[config.mk]
export PLATFORM = ihp-sg13g2
export DESIGN_NAME = cpu_controller
export DESIGN_NICKNAME = d
export VERILOG_FILES = /design/src/rtl/cpu_pkg.sv /design/src/rtl/cpu_controller.sv
export SDC_FILE = /design/constraint.sdc
export NUM_CORES = 1
export LEC_CHECK = 0
export BUFFER_PORTS_ARGS = -buffer_cell sg13g2_buf_2
export CORE_AREA = 17 17 80 83
export CTS_BUF_LIST = sg13g2_buf_8
export CTS_CLUSTER_DIAMETER = 50
export DETAILED_ROUTE_END_ITERATION = 16
export DIE_AREA = 0 0 97 100
export GPL_TIMING_DRIVEN = 0
export SYNTH_ARGS = -nofsm -noshare
export SYNTH_HDL_FRONTEND = slang
export SYNTH_SLANG_ARGS = --single-unit
export TNS_END_PERCENT = 1
[constraint.sdc]
create_clock -name clk -period 1.8 [get_ports clk]
set_clock_uncertainty 0.15 [all_clocks]
set_input_delay 0 -clock clk [delete_from_list [all_inputs] [get_ports clk]]
set_output_delay 0 -clock clk [all_outputs]
set_load 0.03 [all_outputs]
[src/rtl/cpu_pkg.sv]
// cpu_pkg: shared opcode/phase encodings and helpers for the 8-bit RISC CPU.
// Imported by cpu_controller; no ports.
package cpu_pkg;

   localparam int CPU_OPCODE_W = 3;
   localparam int CPU_PHASE_W  = 3;

   localparam logic [CPU_OPCODE_W-1:0] OP_HLT = 3'd0;
   localparam logic [CPU_OPCODE_W-1:0] OP_SKZ = 3'd1;
   localparam logic [CPU_OPCODE_W-1:0] OP_ADD = 3'd2;
   localparam logic [CPU_OPCODE_W-1:0] OP_AND = 3'd3;
   localparam logic [CPU_OPCODE_W-1:0] OP_XOR = 3'd4;
   localparam logic [CPU_OPCODE_W-1:0] OP_LDA = 3'd5;
   localparam logic [CPU_OPCODE_W-1:0] OP_STO = 3'd6;
   localparam logic [CPU_OPCODE_W-1:0] OP_JMP = 3'd7;

   typedef enum logic [CPU_PHASE_W-1:0] {
      PH_INST_ADDR  = 3'd0,
      PH_INST_FETCH = 3'd1,
      PH_INST_LOAD  = 3'd2,
      PH_IDLE       = 3'd3,
      PH_OP_ADDR    = 3'd4,
      PH_OP_FETCH   = 3'd5,
      PH_ALU_OP     = 3'd6,
      PH_STORE      = 3'd7
   } phase_e;

   typedef struct packed {
      logic sel;
      logic rd;
      logic wr;
      logic ld_ir;
      logic ld_ac;
      logic ld_pc;
      logic inc_pc;
      logic data_e;
      logic halt;
   } ctrl_t;

   localparam ctrl_t CTRL_IDLE = '0;

   function automatic logic is_aluop(
      input logic [CPU_OPCODE_W-1:0] op
   );
      return (op == OP_ADD) || (op == OP_AND) ||
             (op == OP_XOR) || (op == OP_LDA);
   endfunction

endpackage

[src/rtl/cpu_controller.sv]
// cpu_controller: 8-phase instruction sequencer producing memory, mux,
// register-load and halt strobes from phase, opcode and zero.
// Ports: clk, rst_n (async, active-low), opcode, zero ->
//   sel, rd, wr, ld_ir, ld_ac, ld_pc, inc_pc, data_e, halt, phase.
// Optional macro CPU_CTRL_SINGLE_STEP_EN adds input step: phase 0 holds
// until step is sampled high, then one full instruction runs.
module cpu_controller
   import cpu_pkg::*;
#(
   parameter int OPCODE_W = CPU_OPCODE_W,
   parameter int PHASE_W  = CPU_PHASE_W
) (
   input  logic                clk,
   input  logic                rst_n,
   input  logic [OPCODE_W-1:0] opcode,
   input  logic                zero,
`ifdef CPU_CTRL_SINGLE_STEP_EN
   input  logic                step,
`endif
   output logic                sel,
   output logic                rd,
   output logic                wr,
   output logic                ld_ir,
   output logic                ld_ac,
   output logic                ld_pc,
   output logic                inc_pc,
   output logic                data_e,
   output logic                halt,
   output logic [PHASE_W-1:0]  phase
);

   phase_e r_phase;
   logic   r_halted;

   phase_e w_phase_nxt;
   logic   w_halted_nxt;
   logic   w_run;
   logic   w_alu;
   logic   w_is_hlt;
   logic   w_is_skz;
   logic   w_is_sto;
   logic   w_is_jmp;
   ctrl_t  w_ctrl;

   assign w_alu    = is_aluop(opcode);
   assign w_is_hlt = (opcode == OP_HLT);
   assign w_is_skz = (opcode == OP_SKZ);
   assign w_is_sto = (opcode == OP_STO);
   assign w_is_jmp = (opcode == OP_JMP);

   // Single-step gate only matters at the instruction boundary.
`ifdef CPU_CTRL_SINGLE_STEP_EN
   assign w_run = (r_phase != PH_INST_ADDR) || step;
`else
   assign w_run = 1'b1;
`endif

   always_ff @(posedge clk or negedge rst_n) begin
      if (!rst_n) begin
         r_phase  <= PH_INST_ADDR;
         r_halted <= 1'b0;
      end else begin
         r_phase  <= w_phase_nxt;
         r_halted <= w_halted_nxt;
      end
   end

   // Next state: HLT in OP_ADDR freezes the phase at 4 and latches halt.
   always_comb begin
      w_phase_nxt  = r_phase;
      w_halted_nxt = r_halted;
      if (!r_halted) begin
         if ((r_phase == PH_OP_ADDR) && w_is_hlt) begin
            w_halted_nxt = 1'b1;
         end else if (w_run) begin
            w_phase_nxt = phase_e'(r_phase + 3'd1);
         end
      end
   end

   // Output decode.
   always_comb begin
      w_ctrl = CTRL_IDLE;
      unique case (r_phase)
         PH_INST_ADDR: begin
            w_ctrl.sel = 1'b1;
         end
         PH_INST_FETCH: begin
            w_ctrl.sel = 1'b1;
            w_ctrl.rd  = 1'b1;
         end
         PH_INST_LOAD, PH_IDLE: begin
            w_ctrl.sel   = 1'b1;
            w_ctrl.rd    = 1'b1;
            w_ctrl.ld_ir = 1'b1;
         end
         PH_OP_ADDR: begin
            w_ctrl.inc_pc = 1'b1;
            w_ctrl.halt   = w_is_hlt;
         end
         PH_OP_FETCH: begin
            w_ctrl.rd = w_alu;
         end
         PH_ALU_OP: begin
            w_ctrl.rd     = w_alu;
            w_ctrl.inc_pc = w_is_skz && zero;
            w_ctrl.ld_pc  = w_is_jmp;
            w_ctrl.data_e = w_is_sto;
         end
         PH_STORE: begin
            w_ctrl.rd     = w_alu;
            w_ctrl.ld_ac  = w_alu;
            w_ctrl.inc_pc = w_is_jmp;
            w_ctrl.ld_pc  = w_is_jmp;
            w_ctrl.wr     = w_is_sto;
            w_ctrl.data_e = w_is_sto;
         end
         default: begin
            w_ctrl = CTRL_IDLE;
         end
      endcase
      // Once halted every strobe is dead except halt itself.
      if (r_halted) begin
         w_ctrl      = CTRL_IDLE;
         w_ctrl.halt = 1'b1;
      end
   end

   assign sel    = w_ctrl.sel;
   assign rd     = w_ctrl.rd;
   assign wr     = w_ctrl.wr;
   assign ld_ir  = w_ctrl.ld_ir;
   assign ld_ac  = w_ctrl.ld_ac;
   assign ld_pc  = w_ctrl.ld_pc;
   assign inc_pc = w_ctrl.inc_pc;
   assign data_e = w_ctrl.data_e;
   assign halt   = w_ctrl.halt;
   assign phase  = PHASE_W'(r_phase);

endmodule
After elaboration in Yosys (flattened, before gate mapping)
Cells that the tools add are included.

storage, ports and cells
  bits in registers = 4
  input bits = 6
  output and inout bits = 12
  word-level logic and storage cells = 44

cells by class
  $add $sub $neg = 1
  eq/ne operators = 14
  mux-type cells = 12
  bitwise operators = 2
  reductions and logical operators = 13

operators by type and width
  kind                   number
  $eq A3 B3 Y1 const B   8
  $eq A3 B2 Y1 const B   4
  $mux W1                9
  $mux W9                1
  $eq A3 B1 Y1 const B   2
  $logic_not A3 Y1       2
  $reduce_or A3 Y1       2
  $reduce_or A2 Y1       2
  $reduce_or A4 Y1       1
  $add A3 B1 Y3 const B  1
  $logic_or A1 B1 Y1     3
  $pmux W1 S3            1
  $logic_and A1 B1 Y1    2
  $not A1 Y1             2
  $pmux W1 S2            1
  $reduce_and A2 Y1      1

Depth between registers and ports, before layout
  word-level depth = 6
  gate-level depth with buffers = 3

Worst setup path before layout
No wires, ideal clock.

  path type = register to output
  start point = register r_phase[1], in the netlist phase[1]
  end point = output port wr
  data arrival time = 0.970 ns
  setup slack = 0.680 ns
  cell stages (with the launch flop) = 4
  path buffers = 0
  path through = dfrbpq_1 -> nand3b_1 -> nor3_2 -> and2_1

on the way
  cells in the longest elaborated chain, start to end = 3

RTL lines
  what                    line                   source
  from (decl)             cpu_controller.sv:32   phase_e r_phase;
  from (signal assigned)  cpu_controller.sv:63   r_phase <= w_phase_nxt;
  $eq A3 B3 Y1            cpu_controller.sv:84   unique case (r_phase)
  $mux W1                 cpu_controller.sv:84
  $mux W9                 cpu_controller.sv:123  if (r_halted) begin
  to (decl)               cpu_controller.sv:22   output logic wr,

No other way between the ends.

Worst setup path in the final report
  start point = register r_halted
  end point = output port wr

on the way
  cells in the longest elaborated chain, start to end = 1

RTL lines
  what                    line                   source
  from (decl)             cpu_controller.sv:33   logic r_halted;
  from (signal assigned)  cpu_controller.sv:64   r_halted <= w_halted_nxt;
  $mux W9                 cpu_controller.sv:123

No other way between the ends.

==> flow_summary.json <==
{
  "status": "complete, no violations",
  "dieArea_um2": 9700,
  "max-slew-margin-rel_pct": 92.96,
  "nFillCells": 287,
  "io-pin-count": 18,
  "arrival_ns": 0.99,
  "cts_max_path_buffers": 2,
  "postSynthAreaPerCell_um2": 14.06,
  "rows": 16,
  "clk_latency_ns": 0.12,
  "cts_made_buffers": 3,
  "finalMaxSlewViolations": 0,
  "synth_cell_types": 18,
  "cpLargestDelayFamily": "simple AND/OR/NAND/NOR gates",
  "crit_path_end_kind": "output port",
  "hp-class": "in -> reg",
  "power_frac_clock_pct": 23.6,
  "pwr-share-comb_pct": 43.3,
  "clkSinkCount": 4,
  "synthToLayoutAreaGrowth_pct": 50.54,
  "cp_max_fo": 8,
  "fmax_ghz": 0.8736,
  "grtUsageTotal_pct": 2.084,
  "muxShareOfSynthArea_pct": 0,
  "drt-initial-drc-count": 16,
  "crit_chain": "buf_1 -> nand3b_1 -> nor3_2 -> and2_1 -> buf_2",
  "cp_slowest_stage_delay_ns": 0.21,
  "leakage_uw": 0.1890,
  "place_hpwl_um": 1117,
  "seq_area_frac_synth_pct": 38.71,
  "synth-xor-area-share_pct": 8.602,
  "cts_max_level": 1,
  "min_period_over_period_pct": 63.59,
  "grt_pass1_wl_um": 2059,
  "vias_per_cell": 5.051,
  "netlist_instances": 36,
  "antenna_found_initial": 0,
  "min_period_ns": 1.145,
  "core_area_um2": 3774,
  "clkSlewWorstSetupHoldPaths_ns": 0.02,
  "start_util_pct": 13.41,
  "drc": 0,
  "seqPwrFrac_pct": 33.1,
  "diodes": 0,
  "netlist_area_um2": 506.2,
  "synth-compound-area-share_pct": 10.39,
  "criticalPathCategory": "reg -> out",
  "peakVddDrop_mv": 5.042,
  "drv_fanout": 0,
  "syn-num-nets": 42,
  "tightestPinTransition_ns": 0.1766,
  "synthSimpleGateAreaFrac_pct": 40.14,
  "hold_violations": 0,
  "die_x_um": 97,
  "ys_warn_count": 1,
  "grt_setup_unrepaired": "false",
  "fin_tns_setup_ns": 0,
  "dp_cells": 55,
  "power_density_nw_per_um2": 856.5,
  "crit_path_start_kind": "flip-flop",
  "vias": 298,
  "tritoncts": "done",
  "maxCapViolCount": 0,
  "taps": 0,
  "grt-ovfl-total": 0,
  "setup_violations": 0,
  "port_buffers": 17,
  "power.switching_uw": 234.0,
  "layout-drive-gt1-share_pct": 38.98,
  "finalNetCount": 67,
  "cp_data_required_time_ns": 1.65,
  "crit_buf_inv": 2,
  "drtPass1Iterations": 2,
  "post_cts_resized": 0,
  "wl_per_cell_um": 22.20,
  "grt_pass1_vias": 313,
  "swShare_pct": 35.85,
  "gp_congestion": 0.4547,
  "cts_setup_buffers": 0,
  "drtAntennaViolNets": 0,
  "dieHeight_um": 100,
  "cts-root-buf": "buf_8",
  "ys_ff_latch": 4,
  "cp_slowest_cell": "nand3b_1",
  "synth_comb_area_leader": "simple AND/OR/NAND/NOR gates",
  "routed_wl_um": 1310,
  "grt_max_degree": 9,
  "final_cells": 59,
  "internal_power_uw": 418.5
}
==> stage by stage <==
stage | setup slack, ns | hold WS, ns | util [%] | area [um2] | power, uW
after floorplan | 0.6804 | -0.09605 | - | 506.2 | 398.1
after global placement | 0.8284 | 0.04847 | 17.50 | 660.4 | 497.2
after detailed placement | 0.7699 | 0.05137 | 17.88 | 675.0 | 507.5
after CTS | 0.6378 | 0.003928 | 20.19 | 762.0 | 664.8
after global routing | 0.5750 | 0.03001 | 20.19 | 762.0 | 700.4
final | 0.6553 | 0.003699 | 20.19 | 762.0 | 652.7
==> routing by layer <==
| metal | wire length [um] | part of all wire, % | GRT usage, % |
|---|---|---|---|
| Metal2 | 788 | 60 | 6.340 |
| Metal4 | 15 | 1.1 | 0 |
| Metal3 | 506 | 39 | 2.583 |
| Metal5 | 0 | 0 | 0 |
==> registers in the layout (all words and copies together), names as in the netlist <==
name and flops:
r_halted 1, phase 3
==> worst paths after layout <==
check                                     start              endpoint  slack [ns]  depth (start not counted)
max in group asynchronous                 rst_n  phase[0]$_DFFE_PN0P_        1.18                          2
setup reg to reg           phase[2]$_DFFE_PN0P_  phase[0]$_DFFE_PN0P_        0.94                          3
min in group asynchronous                 rst_n    r_halted$_DFF_PN0_        0.30                          2
hold / removal                        opcode[0]  phase[0]$_DFFE_PN0P_       0.004                          3
setup / recovery             r_halted$_DFF_PN0_                    wr        0.66                          5
hold reg to reg            phase[2]$_DFFE_PN0P_  phase[2]$_DFFE_PN0P_        0.18                          1
==> worst register-to-register path, delay by kind of cell (launching register included) <==
kind | cells | stage delay (ns)
compound gates | 1 | 0.09
buf+inv | 1 | 0.10
flops | 1 | 0.23
simple gates | 1 | 0.17
==> cell usage after synthesis <==
cell | count | area (um2)
nand3b_1 | 1 | 12.70
inv_1 | 2 | 10.89
or2_2 | 2 | 21.77
nand2_1 | 4 | 29.03
or2_1 | 1 | 9.072
xnor2_1 | 3 | 43.55
nor2b_1 | 1 | 9.072
nor3_2 | 1 | 16.33
dfrbpq_1 | 4 | 196.0
nand3_1 | 1 | 9.072
a21oi_1 | 1 | 9.072
nor2_1 | 3 | 21.77
a21o_1 | 2 | 25.40
nand2b_1 | 1 | 9.072
and2_1 | 2 | 18.14
nor4_1 | 1 | 10.89
o21ai_1 | 2 | 18.14
nor3_1 | 4 | 36.29
==> logic make-up (layout without fill, tap and decap cells) <==
group | count (synthesis) | count (layout)
AOI/OAI and AO/OA | 5 | 5
xor gates and xnor gates | 3 | 3
buffers and inverters | 2 | 25
DFF | 4 | 4
and+or+nand+nor | 22 | 22
==> cells in the final DEF (no fill, tap or decap), drive strengths merged, types with 2 or more instances in the layout <==
cell,n
nand2,4
dfrbpq,4
o21ai,2
a21o,2
and2,2
or2,3
inv,2
xnor2,3
nor2,3
buf,22
nor3,5
==> cell type report <==
class                           count  area, um2  share of cell area [%]
Inverter                            2      10.89                   1.429
Multi-Input combinational cell     30      299.4                   39.29
Timing Repair Buffer               20      185.1                   24.29
Sequential cell                     4      196.0                   25.71
Clock buffer                        3      70.76                   9.286
==> power groups by stage <==
stage	registers [uW]	clock network, uW	logic (uW)
final	216	154	283
after floorplan	255	0	143
after detailed placement	219	0	289
after global routing	223	161	317
after global placement	240	0	257
after CTS	218	155	291
==> timing repair <==
| action | in CTS | in global routing |
|---|---|---|
| endpoints found under the hold margin | 4 | 0 |
| setup endpoints to repair | 0 | 0 |
| hold buffers | 1 | 0 |
No activity file was read; power rests on OpenSTA's default activity.
